<file path="src/rtl/up_wishbone_pipeline.sv">
`timescale 1ns/1ps
// Bridges a 32-bit Wishbone slave port onto the uP register request/ack interface.
// Latency: uP request 1 cycle after the accepting edge; s_wb_ack 1 cycle after the uP ack is sampled.
// Backpressure: one transaction in flight; strobes seen outside IDLE are ignored and the uP side may stall indefinitely.
module up_wishbone_pipeline #(
    parameter int ADDRESS_WIDTH = 16
) (
    input  logic                     clk,
    input  logic                     rst,
    input  logic                     s_wb_cyc,
    input  logic                     s_wb_stb,
    input  logic                     s_wb_we,
    input  logic [ADDRESS_WIDTH-1:0] s_wb_addr,
    input  logic [31:0]              s_wb_data_i,
    input  logic [3:0]               s_wb_sel,
    output logic                     s_wb_ack,
    output logic [31:0]              s_wb_data_o,
    output logic                     up_rreq,
    input  logic                     up_rack,
    output logic [ADDRESS_WIDTH-3:0] up_raddr,
    input  logic [31:0]              up_rdata,
    output logic                     up_wreq,
    input  logic                     up_wack,
    output logic [ADDRESS_WIDTH-3:0] up_waddr,
    output logic [31:0]              up_wdata
);
    typedef enum logic [1:0] {IDLE = 2'd0, REQ = 2'd1, ACK = 2'd2} state_t;

    state_t                   state;
    state_t                   state_nxt;
    logic                     accept;
    logic                     rd_done;
    logic                     wr_done;
    logic [31:0]              byte_mask;
    logic                     wb_ack_nxt;
    logic [31:0]              wb_data_nxt;
    logic                     up_rreq_nxt;
    logic                     up_wreq_nxt;
    logic [ADDRESS_WIDTH-3:0] up_raddr_nxt;
    logic [ADDRESS_WIDTH-3:0] up_waddr_nxt;
    logic [31:0]              up_wdata_nxt;

    assign accept    = s_wb_cyc && s_wb_stb;
    assign rd_done   = up_rreq && up_rack;
    assign wr_done   = up_wreq && up_wack;
    assign byte_mask = {{8{s_wb_sel[3]}}, {8{s_wb_sel[2]}}, {8{s_wb_sel[1]}}, {8{s_wb_sel[0]}}};

    always_ff @(posedge clk or negedge rst) begin
        if (!rst) begin
            state       <= IDLE;
            s_wb_ack    <= 1'b0;
            s_wb_data_o <= 32'h0;
            up_rreq     <= 1'b0;
            up_wreq     <= 1'b0;
            up_raddr    <= '0;
            up_waddr    <= '0;
            up_wdata    <= 32'h0;
        end else begin
            state       <= state_nxt;
            s_wb_ack    <= wb_ack_nxt;
            s_wb_data_o <= wb_data_nxt;
            up_rreq     <= up_rreq_nxt;
            up_wreq     <= up_wreq_nxt;
            up_raddr    <= up_raddr_nxt;
            up_waddr    <= up_waddr_nxt;
            up_wdata    <= up_wdata_nxt;
        end
    end

    always_comb begin
        state_nxt = state;
        case (state)
            IDLE:    if (accept) state_nxt = REQ;
            REQ:     if (rd_done || wr_done) state_nxt = ACK;
            ACK:     state_nxt = IDLE;
            default: state_nxt = IDLE;
        endcase
    end

    // The Wishbone ack is registered on the REQ->ACK edge so it is high exactly during the ACK cycle.
    always_comb begin
        wb_ack_nxt   = 1'b0;
        wb_data_nxt  = s_wb_data_o;
        up_rreq_nxt  = up_rreq;
        up_wreq_nxt  = up_wreq;
        up_raddr_nxt = up_raddr;
        up_waddr_nxt = up_waddr;
        up_wdata_nxt = up_wdata;
        case (state)
            IDLE: begin
                if (accept) begin
                    if (s_wb_we) begin
                        up_wreq_nxt  = 1'b1;
                        up_waddr_nxt = s_wb_addr[ADDRESS_WIDTH-1:2];
                        up_wdata_nxt = s_wb_data_i & byte_mask;
                    end else begin
                        up_rreq_nxt  = 1'b1;
                        up_raddr_nxt = s_wb_addr[ADDRESS_WIDTH-1:2];
                    end
                end
            end
            REQ: begin
                if (rd_done) begin
                    up_rreq_nxt = 1'b0;
                    wb_data_nxt = up_rdata;
                    wb_ack_nxt  = s_wb_cyc;
                end else if (wr_done) begin
                    up_wreq_nxt = 1'b0;
                    wb_ack_nxt  = s_wb_cyc;
                end
            end
            default: ;
        endcase
    end
endmodule

</file>
<file path="config.mk">
export PLATFORM = asap7
export DESIGN_NAME = up_wishbone_pipeline
export DESIGN_NICKNAME = d
export VERILOG_FILES = /design/src/rtl/up_wishbone_pipeline.sv
export SDC_FILE = /design/constraint.sdc
export NUM_CORES = 1
export LEC_CHECK = 0
export ABC_AREA = 1
export BUFFER_PORTS_ARGS = -buffer_cell BUFx2_ASAP7_75t_R
export CORE_UTILIZATION = 51
export CORNER = TC
export DETAILED_ROUTE_END_ITERATION = 12
export GPL_TIMING_DRIVEN = 0
export PLACE_DENSITY = 0.92
export SYNTH_ARGS = -nofsm -noshare
export SYNTH_HDL_FRONTEND = slang
export SYNTH_SLANG_ARGS = --single-unit
</file>
<file path="constraint.sdc">
# times in ps, capacitances in fF
create_clock -name clk -period 250 [get_ports clk]
set_input_delay 0 -clock clk [delete_from_list [all_inputs] [get_ports clk]]
set_output_delay 0 -clock clk [all_outputs]
set_load 5 [all_outputs]
</file>
## After elaboration in Yosys (flattened, before gate mapping)

Index checks and enable logic that the tools add are counted.

- Eq/ne operators: 8
- Multiplexer cells: 15
- Bitwise gates (word level): 2
- Reduce and logical (&&, ||, !) cells: 12

Operators with widths:

| operator | count |
|---|---|
| $and 32x32->32 | 1 |
| $ne 2x2->1 const B | 7 |
| $mux 1 | 10 |
| $reduce_and 3->1 | 2 |
| $reduce_and 5->1 | 1 |
| $mux 2 | 2 |
| $pmux 1 s2 | 2 |
| $pmux 2 s2 | 1 |
| $reduce_and 2->1 | 2 |
| $reduce_and 4->1 | 1 |
| $logic_and 1x1->1 | 3 |
| $eq 2x1->1 const B | 1 |
| $logic_not 2->1 | 1 |
| $reduce_bool 2->1 | 1 |
| $logic_or 1x1->1 | 1 |
| $not 1->1 | 1 |

- Register bits: 97
- Bits of input ports: 91
- Output and inout bits: 95
- Logic and storage cells: 45

## Longest topological paths before layout

Gate-level depths: netlist (run 1).

- Depth after elaboration: 4
- Mapped depth: 8
- Gate-level depth less buffers: 6

## Worst setup path after synthesis (run 1)

No wires, ideal clock.

- Kind: reg2reg
- Start: register state[0]
- End: register up_wdata[11]
- Arrival: 205.2 ps
- Slack: 18.1 ps
- Stages on the path, launching flop included: 8
- Buffers on the path: 2
- Path through: DFFASRHQNx1 > NAND2x1 > NOR2x2 > NAND2x2 > BUFx6f > BUFx6f > NAND2x1 > OAI21x1

- Word-level cells in the longest chain between the ends: 2

Ends and longest elaborated chain:

| item | RTL line | source |
|---|---|---|
| from (decl) | 29 | `state_t state;` |
| from (signal assigned) | 59 | `state <= state_nxt;` |
| $logic_not 2->1 | 89 | `case (state)` |
| $reduce_and 3->1 (no line) | -- |  |
| to (signal assigned) | 66 | `up_wdata <= up_wdata_nxt;` |
| to (decl) | 25 | `output logic [31:0] up_wdata` |

No other way between the ends.
A chain may end at the register's enable or synchronous reset.

## Worst setup path after layout (run 1)

- Start: register state[1]
- End: register s_wb_data_o[26]

- Word-level cells in the longest chain between the ends: 2

Ends and longest elaborated chain:

| item | RTL line | source |
|---|---|---|
| $eq 2x1->1 | 89 |  |
| $reduce_and 2->1 (no line) | -- |  |
| to (signal assigned) | 61 | `s_wb_data_o <= wb_data_nxt;` |
| to (decl) | 17 | `output logic [31:0] s_wb_data_o,` |

No other way between the ends.

==> results of run 1 <==
## cells in the final DEF, fill, tap and decap left out
master and count:
BUFx2_ASAP7_75t_R 492, INVx1_ASAP7_75t_R 109, NAND2x1_ASAP7_75t_R 100, DFFASRHQNx1_ASAP7_75t_R 97, TIEHIx1_ASAP7_75t_R 97, OAI21x1_ASAP7_75t_R 63, NOR2x1_ASAP7_75t_R 33, AO21x1_ASAP7_75t_R 33
BUFx3_ASAP7_75t_R 13, BUFx4_ASAP7_75t_R 9, BUFx6f_ASAP7_75t_R 5, NOR2x2_ASAP7_75t_R 3, INVx3_ASAP7_75t_R 3, AND2x2_ASAP7_75t_R 3, BUFx12f_ASAP7_75t_R 3, INVx2_ASAP7_75t_R 2
NAND2x2_ASAP7_75t_R 2, BUFx4f_ASAP7_75t_R 2, BUFx10_ASAP7_75t_R 2, BUFx8_ASAP7_75t_R 2, AOI21x1_ASAP7_75t_R 1, INVx4_ASAP7_75t_R 1, BUFx24_ASAP7_75t_R 1, BUFx16f_ASAP7_75t_R 1
## area by class of cell
type / count / area, sq um
flip-flops and latches: 97 / 36.8
repair buffers: 493 / 36.6
multi-input cells: 238 / 23.0
fillers: 392 / 17.0
inverters: 112 / 4.96
tie cells: 97 / 4.24
plain buffers: 24 / 2.89
well taps: 84 / 2.45
clock buffers: 13 / 1.68
clock inverters: 3 / 0.233
## registers in the layout, indices dropped and copies added, names as in the netlist
name,cells
state,2
up_rreq,1
up_raddr,14
s_wb_ack,1
up_waddr,14
s_wb_data_o,32
up_wdata,32
up_wreq,1
## metal layers
| layer | GRT usage | wire, um | vias to the layer above |
|---|---|---|---|
| M6 | 0 | 0 | 0 |
| M3 | 0.269 | 1270 | 705 |
| M7 | 0 | 0 | - |
| M1 | - | - | 2482 |
| M2 | 0.246 | 607 | 3588 |
| M4 | 0.0448 | 319 | 144 |
| M5 | 0.0452 | 135 | 2 |
## through the flow
step | area, sq um | util | total power, W | hold slack, ps
3_5_place_dp | 88.0 | 0.678 | 0.00213 | 16.4
3_3_place_gp | 87.3 | 0.672 | 0.00211 | 24.1
2_1_floorplan | 71.8 | - | 0.00179 | -21.2
5_1_grt | 113 | 0.869 | 0.00267 | -0.473
6_report | 113 | 0.869 | 0.00261 | 1.32
4_1_cts | 103 | 0.790 | 0.00248 | -47.3
## kinds of logic after synthesis
kind of cell	count (synthesis)	synth area share
flops	97	0.544
other cells	1	0.000647
buf+inv	136	0.115
compound gates	97	0.153
simple gates	141	0.187
## Yosys cell counts
cell type,n
BUFx6f_ASAP7_75t_R,5
DFFASRHQNx1_ASAP7_75t_R,97
NAND2x2_ASAP7_75t_R,2
BUFx2_ASAP7_75t_R,7
AOI21x1_ASAP7_75t_R,1
INVx2_ASAP7_75t_R,2
AND2x2_ASAP7_75t_R,3
INVx1_ASAP7_75t_R,109
AO21x1_ASAP7_75t_R,33
TIEHIx1_ASAP7_75t_R,1
OAI21x1_ASAP7_75t_R,63
BUFx3_ASAP7_75t_R,9
INVx3_ASAP7_75t_R,1
BUFx12f_ASAP7_75t_R,3
NOR2x1_ASAP7_75t_R,33
NAND2x1_ASAP7_75t_R,100
NOR2x2_ASAP7_75t_R,3
## power breakdown
part           internal, W  switching [W]  total (W)  leakage (nW)
registers         0.000727       0.000113   0.000840          16.1
logic             0.000563       0.000919    0.00148          63.5
clock network     0.000130       0.000157   0.000288          2.42
total              0.00142        0.00119    0.00261          82.0
## critical path, delay by kind of cell (launching register included)
family	cells	cell delay, ps
compound gates	1	22
buf+inv	5	99
flops	1	73
simple gates	2	33
## worst paths after layout
kind                                  from              end  slack, ps  cells past startpoint
setup / recovery                  state[1]  s_wb_data_o[26]          2                      8
hold / removal             s_wb_data_i[16]     up_wdata[16]          1                      6
setup reg to reg                  state[1]  s_wb_data_o[26]          2                      8
hold reg to reg                    up_rreq          up_rreq         61                      1
max in group asynchronous              rst      up_raddr[8]        170                      7
min in group asynchronous              rst  s_wb_data_o[29]          7                      6
## timing repair
item                       in CTS  in global routing
gates resized for setup         0                  3
hold endpoints to repair      153                 87
setup endpoints to repair       0                 57
hold buffers                  173                135
setup buffers                   0                  4
==> qor.tcl, run 1 <==
set qor(clock_path_buffers) 2
set qor(placed_cells_incl_taps) 833
set qor(ant_nets) 0
set qor(cts-htree-levels) 3
set qor(clk_pin_slew_worst_setup_hold_paths_ps) 30
set qor(syn_area_per_cell_sq_um) 0.143
set qor(max-vdd-ir-drop_uv) 11600
set qor(num_vias) 6921
set qor(layout_worst_path_cycle_share) 0.993
set qor(initial_core_util) 0.520
set qor(first_pass_grt_wire_length_um) 2850
set qor(worstHoldPathType) {in -> reg}
set qor(gr-total-overflow) 0
set qor(numCtsBuffers) 9
set qor(post_synth_main_area_contributors) {DFFASRHQNx1_ASAP7_75t_R (54%), NAND2x1_ASAP7_75t_R (13%), OAI21x1_ASAP7_75t_R (11%), INVx1_ASAP7_75t_R (7.1%), AO21x1_ASAP7_75t_R (4.3%)}
set qor(pwr_density_cell_nw_per_um2) 23100
set qor(slew_violations) 0
set qor(crit_path_max_fanout) 10
set qor(postSynthCellCount) 472
set qor(ios) 186
set qor(firstDrtPassIters) 4
set qor(clock_root_cell) {BUFx4_ASAP7_75t_R}
set qor(final-setup-viol-count) 0
set qor(layout_setup_ws_ps) 1.72
set qor(first_global_vias) 6015
set qor(remaining_drcs) 0
set qor(fp.dieW_um) 13.5
set qor(ys_ff_latch) 97
set qor(fmaxAchievable_ghz) 4.03
set qor(layout-area-overhead-vs-synth_pct) 67.0
set qor(core_area_sq_um) 130
set qor(hold_viol_final) 0
set qor(finalNonFillerCells) 1161
set qor(cp.required_ps) 300
set qor(antenna_diode_count) 0
set qor(final_layout_size_suffix_gt1_frac) 0.505
set qor(run_status) {finished, final reports clean}
set qor(clock-skew-final_ps) 5.39
set qor(synth-warning-count) 1
set qor(fin_setup_tns_ps) 0
set qor(clkLatencyLatePin_ps) 66
set qor(crit_chain) {INVx2, NOR2x2, INVx3, NOR2x2, BUFx12f, BUFx4f, AO21x1, BUFx2}
set qor(yosysTopAreaCellShare) 0.544
set qor(slew_of_the_pin_with_the_lowest_slew_margin_ps) 133
set qor(endpoint_kind) {register}
set qor(fp-row-count) 42
set qor(timing.critical_path.arrival_ps) 298
set qor(pin_count_of_the_biggest_net_entering_global_routing) 41
set qor(first_iter_violations) 163
set qor(final.min_clock_period_ps) 248
set qor(rsz0062_at_grt) {yes}
set qor(grt.total_usage) 0.124
set qor(gp_congestion) 0.565
set qor(finalWirelength_um) 2330
set qor(die_y_um) 13.5
set qor(maxSlewHeadroom) 0.583
set qor(buffer_ports.inserted) 179
set qor(leakage_nw) 82.0
set qor(clkSinkCount) 97
set qor(tritoncts) {built}
set qor(crit_type) {reg -> reg}
set qor(cpMostUsedCell) {NOR2x2_ASAP7_75t_R}
set qor(slowest_stage) {DFFASRHQNx1_ASAP7_75t_R}
set qor(post_dr_wirelength_cell_um) 2.01
set qor(slowest_delay_ps) 73
set qor(place.detailed.hpwl_um) 1130
set qor(netlist_area_sq_um) 67.6
set qor(cp-start-kind) {register}
set qor(fp.dieArea_sq_um) 182
set qor(ys_seq_area_frac) 0.544
set qor(final_nets) 1163
set qor(preCtsSetupSlack_ps) 1.07
set qor(timing.max_cap.violations) 0
set qor(synth_cell_type_count) 17
set qor(vias_per_cell) 5.96
set qor(synth_largest_area_cell) {DFFASRHQNx1_ASAP7_75t_R}
(Power assumes the default switching activity.)
==> run 2, diff against run 1 <==
--- a/config.mk
+++ b/config.mk
@@ -5,13 +5,13 @@
 export SDC_FILE = /design/constraint.sdc
 export NUM_CORES = 1
 export LEC_CHECK = 0
-export ABC_AREA = 1
 export BUFFER_PORTS_ARGS = -buffer_cell BUFx2_ASAP7_75t_R
 export CORE_UTILIZATION = 51
 export CORNER = TC
 export DETAILED_ROUTE_END_ITERATION = 12
 export GPL_TIMING_DRIVEN = 0
-export PLACE_DENSITY = 0.92
+export PLACE_DENSITY = 0.93
+export SLEW_MARGIN = 30
 export SYNTH_ARGS = -nofsm -noshare
 export SYNTH_HDL_FRONTEND = slang
 export SYNTH_SLANG_ARGS = --single-unit
==> run 2 against run 1 <==
- the run now ends with setup timing unresolved
- first-iteration DRC count fell by 20%
- critical path type unchanged
- largest cell class unchanged
- largest power group unchanged
- clock skew fell by 0.70 ps
- critical endpoint is now up_wdata[19]
- critical path depth fell by 3
- clock power fell by 1%
==> qor.tcl, run 2 <==
set qor(synth-main-ff-cell) {DFFASRHQNx1_ASAP7_75t_R} ;# unchanged
set qor(fp.dieArea_sq_um) 171 ;# was 182 sq um
set qor(buffer_ports.inserted) 182 ;# was 179
set qor(numCtsBuffers) 9 ;# unchanged
set qor(net_sw_frac) 0.419 ;# was 0.456
set qor(commonest_cells_after_routing_fill_and_taps_aside) {BUFx2_ASAP7_75t_R (449), INVx1_ASAP7_75t_R (101), DFFASRHQNx1_ASAP7_75t_R (97), TIEHIx1_ASAP7_75t_R (97), AND3x1_ASAP7_75t_R (48)} ;# was BUFx2_ASAP7_75t_R (492), INVx1_ASAP7_75t_R (109), NAND2x1_ASAP7_75t_R (100)
set qor(clock_group_share_of_total_power) 0.114 ;# was 0.110
set qor(num_vias) 6510 ;# was 6,921
set qor(multi_input_comb_area_sq_um) 18.7 ;# was 23.0 sq um
set qor(grt.total_usage) 0.131 ;# was 0.124
set qor(post_route_cell_area_sq_um) 105 ;# was 113 sq um
set qor(die_y_um) 13.1 ;# was 13.5 um
set qor(m4_wirelength_um) 344 ;# was 319 um
set qor(maxSlewHeadroom) 0.630 ;# was 0.583
set qor(synth_largest_area_cell) {DFFASRHQNx1_ASAP7_75t_R} ;# unchanged
set qor(remaining_drcs) 0 ;# unchanged
set qor(tritoncts) {built} ;# unchanged
set qor(placed_cells_incl_taps) 778 ;# was 833
set qor(syn_area_per_cell_sq_um) 0.149 ;# was 0.143 sq um
set qor(layout_worst_path_cycle_share) 1.03 ;# was 0.993
set qor(clk_pin_slew_worst_setup_hold_paths_ps) 30 ;# about the same
set qor(cts-htree-levels) 3 ;# unchanged
set qor(fp.dieW_um) 13.1 ;# was 13.5 um
set qor(sequential_cell_fraction_of_total_power) 0.345 ;# was 0.322
set qor(post_dr_wirelength_cell_um) 2.00 ;# was 2.01 um
set qor(postSynthCellCount) 418 ;# was 472
set qor(first_global_vias) 5673 ;# was 6,015
set qor(reg2reg_setup_slack_ps) -7 ;# was 2 ps
set qor(yosysTopAreaCellShare) 0.588 ;# was 0.544
set qor(slowest_stage) {DFFASRHQNx1_ASAP7_75t_R} ;# unchanged
set qor(fp-row-count) 40 ;# was 42
set qor(power.combinational.fraction) 0.541 ;# was 0.568
set qor(pwr_density_cell_nw_per_um2) 23600 ;# was 23,100 nW/um^2
set qor(post_synth_main_area_contributors) {DFFASRHQNx1_ASAP7_75t_R (59%), INVx1_ASAP7_75t_R (7.1%), AND3x1_ASAP7_75t_R (6.7%), AO21x2_ASAP7_75t_R (6.4%), OA21x2_ASAP7_75t_R (5.6%)} ;# was DFFASRHQNx1_ASAP7_75t_R (54%), NAND2x1_ASAP7_75t_R (13%), OAI21x1_ASAP7_75t_R (11%), INVx1_ASAP7_75t_R (7.1%), AO21x1_ASAP7_75t_R (4.3%)
set qor(crit_chain) {AND4x2, AND2x4, BUFx6f, AND3x1, AO21x2} ;# was INVx2, NOR2x2, INVx3, NOR2x2, BUFx12f, BUFx4f, AO21x1, BUFx2
set qor(final.min_clock_period_ps) 257 ;# was 248 ps
set qor(ys_ff_latch) 97 ;# unchanged
set qor(run_status) {finished, violations left} ;# was finished, final reports clean
set qor(cp-start-kind) {register} ;# unchanged
set qor(m2_length_um) 578 ;# was 607 um
set qor(leakage_nw) 82.1 ;# was 82.0 nW
set qor(crit_type) {reg -> reg} ;# unchanged
set qor(failed_checks) {setup timing}
set qor(clock_path_buffers) 2 ;# unchanged
set qor(layout_setup_ws_ps) -6.90 ;# was 1.72 ps
set qor(gr-total-overflow) 0 ;# unchanged
set qor(hold_viol_final) 0 ;# unchanged
set qor(synth_cell_type_count) 22 ;# was 17
set qor(dr_wl_m3_um) 1100 ;# was 1270 um
set qor(synth_common_cells) {INVx1_ASAP7_75t_R (101), DFFASRHQNx1_ASAP7_75t_R (97), AND3x1_ASAP7_75t_R (48), AO21x2_ASAP7_75t_R (39)} ;# was INVx1_ASAP7_75t_R (109), NAND2x1_ASAP7_75t_R (100), DFFASRHQNx1_ASAP7_75t_R (97), OAI21x1_ASAP7_75t_R (63)
set qor(timing.critical_path.arrival_ps) 305 ;# was 298 ps
set qor(firstDrtPassIters) 4 ;# unchanged
set qor(max-vdd-ir-drop_uv) 17900 ;# was 11,600 uV
set qor(gp_congestion) 0.573 ;# was 0.565
set qor(ys_seq_area_frac) 0.588 ;# was 0.544
set qor(finalNonFillerCells) 1066 ;# was 1,161
set qor(ff_latch_area_sq_um) 36.8 ;# unchanged
set qor(endpoint_kind) {register} ;# unchanged
set qor(ios) 186 ;# unchanged
set qor(num-fill-cells) 379 ;# was 392
set qor(final_layout_size_suffix_gt1_frac) 0.578 ;# was 0.505
set qor(clock_root_cell) {BUFx4_ASAP7_75t_R} ;# unchanged
set qor(fmaxAchievable_ghz) 3.89 ;# was 4.03 GHz
set qor(clkSinkCount) 97 ;# unchanged
set qor(timing.max_cap.violations) 0 ;# unchanged
set qor(slew_violations) 0 ;# unchanged
set qor(core_area_sq_um) 119 ;# was 130 sq um
set qor(crit_path_max_fanout) 8 ;# was 10
set qor(clkLatencyLatePin_ps) 65 ;# was 66 ps
set qor(cp.buffers_inverters) 1 ;# was 5
set qor(ys_async_sr_fraction) 1.00 ;# unchanged
set qor(slew_of_the_pin_with_the_lowest_slew_margin_ps) 118 ;# was 133 ps
set qor(biggestRegsByFlops) {s_wb_data_o: 32 flops, up_wdata: 32 flops} ;# unchanged
set qor(worst_path_dominant_cell_family) {simple AND/OR/NAND/NOR gates} ;# was buffers and inverters
set qor(vias_per_cell) 6.11 ;# was 5.96
set qor(internal_power_w) 0.00144 ;# was 0.00142 W
set qor(ant_nets) 0 ;# unchanged
set qor(final_common_cell) {BUFx2_ASAP7_75t_R} ;# unchanged
set qor(initial_core_util) 0.525 ;# was 0.520
set qor(antenna_diode_count) 0 ;# unchanged
set qor(fin_setup_tns_ps) -52.3 ;# was 0 ps
set qor(final_nets) 1072 ;# was 1,163
set qor(first_iter_violations) 130 ;# was 163
set qor(pin_count_of_the_biggest_net_entering_global_routing) 43 ;# was 41
set qor(layout-area-overhead-vs-synth_pct) 68.7 ;# was 67.0%
set qor(slowest_delay_ps) 76 ;# was 73 ps
set qor(synth.most_common_cell) {INVx1_ASAP7_75t_R} ;# unchanged
set qor(first_pass_grt_wire_length_um) 2790 ;# was 2850 um
set qor(clock-skew-final_ps) 4.69 ;# was 5.39 ps
set qor(place.detailed.hpwl_um) 1090 ;# was 1130 um
set qor(final-setup-viol-count) 21 ;# was 0
set qor(hold-worst-slack_ps) 1.67 ;# was 1.32 ps
set qor(netSwitchingPower_w) 0.00104 ;# was 0.00119 W
set qor(rsz0062_at_grt) {yes} ;# unchanged
set qor(worstHoldPathType) {in -> reg} ;# unchanged
set qor(cp.required_ps) 298 ;# was 300 ps
set qor(synth-warning-count) 1 ;# unchanged
set qor(final_core_utilization) 0.886 ;# was 0.869
set qor(finalWirelength_um) 2130 ;# was 2330 um
set qor(netlist_area_sq_um) 62.5 ;# was 67.6 sq um
set qor(placedInstanceArea_sq_um) 83.1 ;# was 88.0 sq um
run 2: cell types whose count changed after synthesis, sizes merged, moves of 3 or more:
cell | previous run | this run
INV | 112 | 101
AO21 | 33 | 60
OA21 | 0 | 34
OAI21 | 63 | 1
NOR2 | 36 | 13
AND3 | 0 | 48
NAND2 | 102 | 34
BUF | 24 | 21
run 2: what timing repair did:
action | 4_1_cts | 5_1_grt
endpoints found under the hold margin | 193 | 62
setup endpoints to repair | 0 | 58
setup buffers | 0 | 4
resized for setup | 0 | 16
hold buffers | 161 | 103
run 2: per-layer routing:
metal / vias up / share of wire / GRT usage
M4: 115 / 0.16 / 0.0652
M3: 737 / 0.52 / 0.283
M7: - / 0 / 0
M6: 0 / 0 / 0
M5: 0 / 0.051 / 0.0435
M1: 2318 / - / -
M2: 3340 / 0.27 / 0.248
run 2: logic make-up (layout without fill, tap and decap cells):
logic type             Yosys count  after routing  share of synthesized area
AOI/OAI and AO/OA               97             97                      0.155
buffers and inverters          122            594                      0.112
DFF                             97             97                      0.588
other                            1             97                   0.000700
and+or+nand+nor                101            101                      0.144
run 2: path summary, 6_finish.rpt:
kind | from | endpoint | cells after the start
max in group asynchronous | rst | s_wb_data_o[11] | 6
min in group asynchronous | rst | up_wdata[28] | 5
setup reg to reg | state[0] | up_wdata[19] | 5
hold reg to reg | up_wreq | up_wreq | 1
setup / recovery | state[0] | up_wdata[19] | 5
hold / removal | s_wb_addr[5] | up_waddr[3] | 5
run 2: per-stage QoR:
stage	total power (W)	worst slack [ps]
floorplan	0.00169	23.9
global placement	0.00201	10.8
detailed placement	0.00203	7.03
CTS	0.00239	0.231
global route	0.00255	-11.9
finish	0.00249	-6.90
run 2: final cells by class:
class	instances	share of cell area
Tie cell	97	0.0402
Inverter	101	0.0419
Buffer	21	0.0277
Clock inverter	4	0.00360
Sequential cell	97	0.349
Clock buffer	12	0.0145
Multi-Input combinational cell	198	0.177
Timing Repair Buffer	456	0.324
Tap cell	80	0.0221
run 2: worst register-to-register path, delay by kind of cell, from the launching register on:
| family | cells | stage delay, ps |
|---|---|---|
| buf+inv | 1 | 26 |
| simple gates | 3 | 118 |
| compound gates | 1 | 20 |
| flops | 1 | 76 |
run 2: power groups by stage:
stage,combinational (W),sequential (W),clock [W]
floorplan,0.000847,0.000847,0
global route,0.00139,0.000867,0.000296
finish,0.00135,0.000858,0.000284
CTS,0.00126,0.000845,0.000282
detailed placement,0.00117,0.000860,0
global placement,0.00115,0.000857,0
==> run 3, diff against run 2 <==
--- a/config.mk
+++ b/config.mk
@@ -5,12 +5,14 @@
 export SDC_FILE = /design/constraint.sdc
 export NUM_CORES = 1
 export LEC_CHECK = 0
-export BUFFER_PORTS_ARGS = -buffer_cell BUFx2_ASAP7_75t_R
-export CORE_UTILIZATION = 51
+export CORE_MARGIN = 1
+export CORE_UTILIZATION = 63
 export CORNER = TC
 export DETAILED_ROUTE_END_ITERATION = 12
+export DONT_BUFFER_PORTS = 1
 export GPL_TIMING_DRIVEN = 0
-export PLACE_DENSITY = 0.93
+export PLACE_DENSITY = 0.92
+export SETUP_SLACK_MARGIN = 2.0
 export SLEW_MARGIN = 30
 export SYNTH_ARGS = -nofsm -noshare
 export SYNTH_HDL_FRONTEND = slang
==> run 3 against run 2 <==
- clock power down 25%
- cell count down 18%
- register-to-register slack got worse by 5 ps
- sequential power is 0.7% higher
- cell area is 14% lower
- the flow finishes with violations (hold timing, setup timing)
- critical path type unchanged
- global-route usage shrank 0.19 points
==> qor.tcl, run 3 (same netlist as run 2, synthesis figures left out) <==
set qor(cp.required_ps) 308 ;# was 298 ps
set qor(pin_count_of_the_biggest_net_entering_global_routing) 98 ;# was 43
set qor(finalWirelength_um) 2250 ;# was 2130 um
set qor(final_common_cell) {BUFx2_ASAP7_75t_R} ;# unchanged
set qor(fp.dieArea_sq_um) 143 ;# was 171 sq um
set qor(worst_path_dominant_cell_family) {buffers and inverters} ;# was simple AND/OR/NAND/NOR gates
set qor(final_core_utilization) 0.945 ;# was 0.886
set qor(layout_worst_path_cycle_share) 1.05 ;# was 1.03
set qor(finalPower_w) 0.00216 ;# was 0.00249 W
set qor(initial_core_util) 0.651 ;# was 0.525
set qor(layout_setup_ws_ps) -11.5 ;# was -6.90 ps
set qor(net_sw_frac) 0.462 ;# was 0.419
set qor(buffer_ports.inserted) 0 ;# was 182
set qor(layout-area-overhead-vs-synth_pct) 45.3 ;# was 68.7%
set qor(clk_pin_slew_worst_setup_hold_paths_ps) 47 ;# was 30 ps
set qor(clock_path_buffers) 2 ;# unchanged
set qor(dr_wl_m3_um) 1190 ;# was 1100 um
set qor(clkLatencyLatePin_ps) 68 ;# was 65 ps
set qor(first_pass_grt_wire_length_um) 2270 ;# was 2790 um
set qor(hold-worst-slack_ps) -44.6 ;# was 1.67 ps
set qor(first_iter_violations) 200 ;# was 130
set qor(maxSlewHeadroom) 0.416 ;# was 0.630
set qor(final_layout_size_suffix_gt1_frac) 0.483 ;# was 0.578
set qor(worstHoldPathType) {in -> reg} ;# unchanged
set qor(fp.dieW_um) 12.0 ;# was 13.1 um
set qor(cts-htree-levels) 3 ;# unchanged
set qor(fmaxAchievable_ghz) 3.82 ;# was 3.89 GHz
set qor(pwr_density_cell_nw_per_um2) 23800 ;# was 23,600 nW/um^2
set qor(clock_group_share_of_total_power) 0.099 ;# was 0.114
set qor(timing.max_cap.violations) 0 ;# unchanged
set qor(leakage_nw) 66.3 ;# was 82.1 nW
set qor(finalNonFillerCells) 873 ;# was 1,066
set qor(commonest_cells_after_routing_fill_and_taps_aside) {BUFx2_ASAP7_75t_R (278), INVx1_ASAP7_75t_R (101), DFFASRHQNx1_ASAP7_75t_R (97), TIEHIx1_ASAP7_75t_R (97), AND3x1_ASAP7_75t_R (48)} ;# was BUFx2_ASAP7_75t_R (449), INVx1_ASAP7_75t_R (101), DFFASRHQNx1_ASAP7_75t_R (97), TIEHIx1_ASAP7_75t_R (97), AND3x1_ASAP7_75t_R (48)
set qor(die_y_um) 12.0 ;# was 13.1 um
set qor(num_vias) 6071 ;# was 6,510
set qor(cp-start-kind) {register} ;# unchanged
set qor(place.detailed.hpwl_um) 967 ;# was 1090 um
set qor(rsz0062_at_grt) {yes} ;# unchanged
set qor(endpoint_kind) {register} ;# unchanged
set qor(m2_length_um) 497 ;# was 578 um
set qor(clock-skew-final_ps) 6.28 ;# was 4.69 ps
set qor(crit_chain) {INVx1, AO22x1, AND3x1, BUFx2, AND2x2, BUFx2} ;# was AND4x2, AND2x4, BUFx6f, AND3x1, AO21x2
set qor(m4_wirelength_um) 408 ;# was 344 um
set qor(crit_path_max_fanout) 4 ;# was 8
set qor(grt.total_usage) 0.129 ;# was 0.131
set qor(power.combinational.fraction) 0.500 ;# was 0.541
set qor(firstDrtPassIters) 4 ;# unchanged
set qor(cpMostUsedCell) {BUFx2_ASAP7_75t_R}
set qor(sequential_cell_fraction_of_total_power) 0.400 ;# was 0.345
set qor(slowest_delay_ps) 74 ;# was 76 ps
set qor(netSwitchingPower_w) 0.000996 ;# was 0.00104 W
set qor(clkSinkCount) 97 ;# unchanged
set qor(slowest_stage) {DFFASRHQNx1_ASAP7_75t_R} ;# unchanged
set qor(first_global_vias) 4654 ;# was 5,673
set qor(max-vdd-ir-drop_uv) 10400 ;# was 17,900 uV
set qor(hold_viol_final) 87 ;# was 0
set qor(post_dr_wirelength_cell_um) 2.58 ;# was 2.00 um
set qor(remaining_drcs) 0 ;# unchanged
set qor(clock_root_cell) {BUFx2_ASAP7_75t_R} ;# was BUFx4_ASAP7_75t_R
set qor(num-fill-cells) 221 ;# was 379
set qor(vias_per_cell) 6.95 ;# was 6.11
set qor(final.min_clock_period_ps) 262 ;# was 257 ps
set qor(final_nets) 889 ;# was 1,072
set qor(internal_power_w) 0.00116 ;# was 0.00144 W
set qor(ios) 186 ;# unchanged
set qor(gr-total-overflow) 0 ;# unchanged
set qor(slew_violations) 0 ;# unchanged
set qor(fin_setup_tns_ps) -134 ;# was -52.3 ps
set qor(fp-row-count) 36 ;# was 40
set qor(antenna_diode_count) 0 ;# unchanged
set qor(timing.critical_path.arrival_ps) 320 ;# was 305 ps
set qor(tritoncts) {built} ;# unchanged
set qor(cp.buffers_inverters) 3 ;# was 1
set qor(gp_congestion) 0.581 ;# was 0.573
set qor(biggestRegsByFlops) {s_wb_data_o: 32 flops, up_wdata: 32 flops} ;# unchanged
set qor(slew_of_the_pin_with_the_lowest_slew_margin_ps) 187 ;# was 118 ps
set qor(run_status) {finished, violations left} ;# unchanged
set qor(ant_nets) 0 ;# unchanged
set qor(failed_checks) {hold timing, setup timing} ;# was setup timing
set qor(core_area_sq_um) 96.1 ;# was 119 sq um
set qor(placed_cells_incl_taps) 586 ;# was 778
set qor(numCtsBuffers) 9 ;# unchanged
set qor(final-setup-viol-count) 44 ;# was 21
set qor(crit_type) {reg -> reg} ;# unchanged
## run 3: layout make-up
class | count | area, sq um | share of cell area
tie cells | 97 | 4.24 | 0.0467
inverters | 101 | 4.42 | 0.0487
multi-input cells | 198 | 18.8 | 0.207
clock buffers | 10 | 0.831 | 0.00915
flip-flops and latches | 97 | 36.8 | 0.405
repair buffers | 273 | 20.3 | 0.224
clock inverters | 4 | 0.365 | 0.00401
well taps | 72 | 2.10 | 0.0231
plain buffers | 21 | 2.95 | 0.0324
## run 3: power groups by stage
stage	clock, W	combinational (W)	sequential, W
global route	0.000222	0.00110	0.000870
global placement	0	0.000903	0.000855
CTS	0.000207	0.000969	0.000844
finish	0.000214	0.00108	0.000864
floorplan	0	0.000847	0.000847
detailed placement	0	0.000914	0.000862
## run 3: layer usage
layer / vias to the layer above / GRT usage / part of all wire
M6: 2 / 0 / 0
M5: 4 / 0.0575 / 0.067
M2: 3032 / 0.245 / 0.22
M7: - / 0 / 0.0013
M1: 1950 / - / -
M3: 923 / 0.270 / 0.53
M4: 160 / 0.0636 / 0.18
## run 3: final timing paths
kind	start	endpoint	cells past startpoint	slack, ps
min reg2reg	up_wreq	up_wreq	1	57
min	s_wb_data_i[14]	up_wdata[14]	3	-45
max	up_wreq	s_wb_ack	6	-12
min in group asynchronous	rst	up_wdata[11]	5	-8
max in group asynchronous	rst	s_wb_data_o[27]	5	186
max reg2reg	up_wreq	s_wb_ack	6	-12
## run 3: stage by stage
step                area, sq um  hold slack (ps)  worst slack [ps]
floorplan                  66.7            -21.2              23.9
global placement           68.8            -19.4              10.5
detailed placement         68.8            -19.1              8.70
CTS                        79.2            -62.9              6.83
global route               90.8            -48.2             -12.1
finish                     90.8            -44.6             -11.5
## run 3: worst reg2reg max path: stages, from the launching register on
cell	delay, ps
DFFASRHQNx1_ASAP7_75t_R	74
INVx1_ASAP7_75t_R	45
AO22x1_ASAP7_75t_R	41
AND3x1_ASAP7_75t_R	31
BUFx2_ASAP7_75t_R	23
AND2x2_ASAP7_75t_R	21
BUFx2_ASAP7_75t_R	18
## run 3: what timing repair did
action,in CTS,in global routing
hold buffers,121,147
endpoints found under the setup margin,16,34
gates cloned,0,1
pin swaps,1,7
setup buffers,2,3
endpoints found under the hold margin,193,95
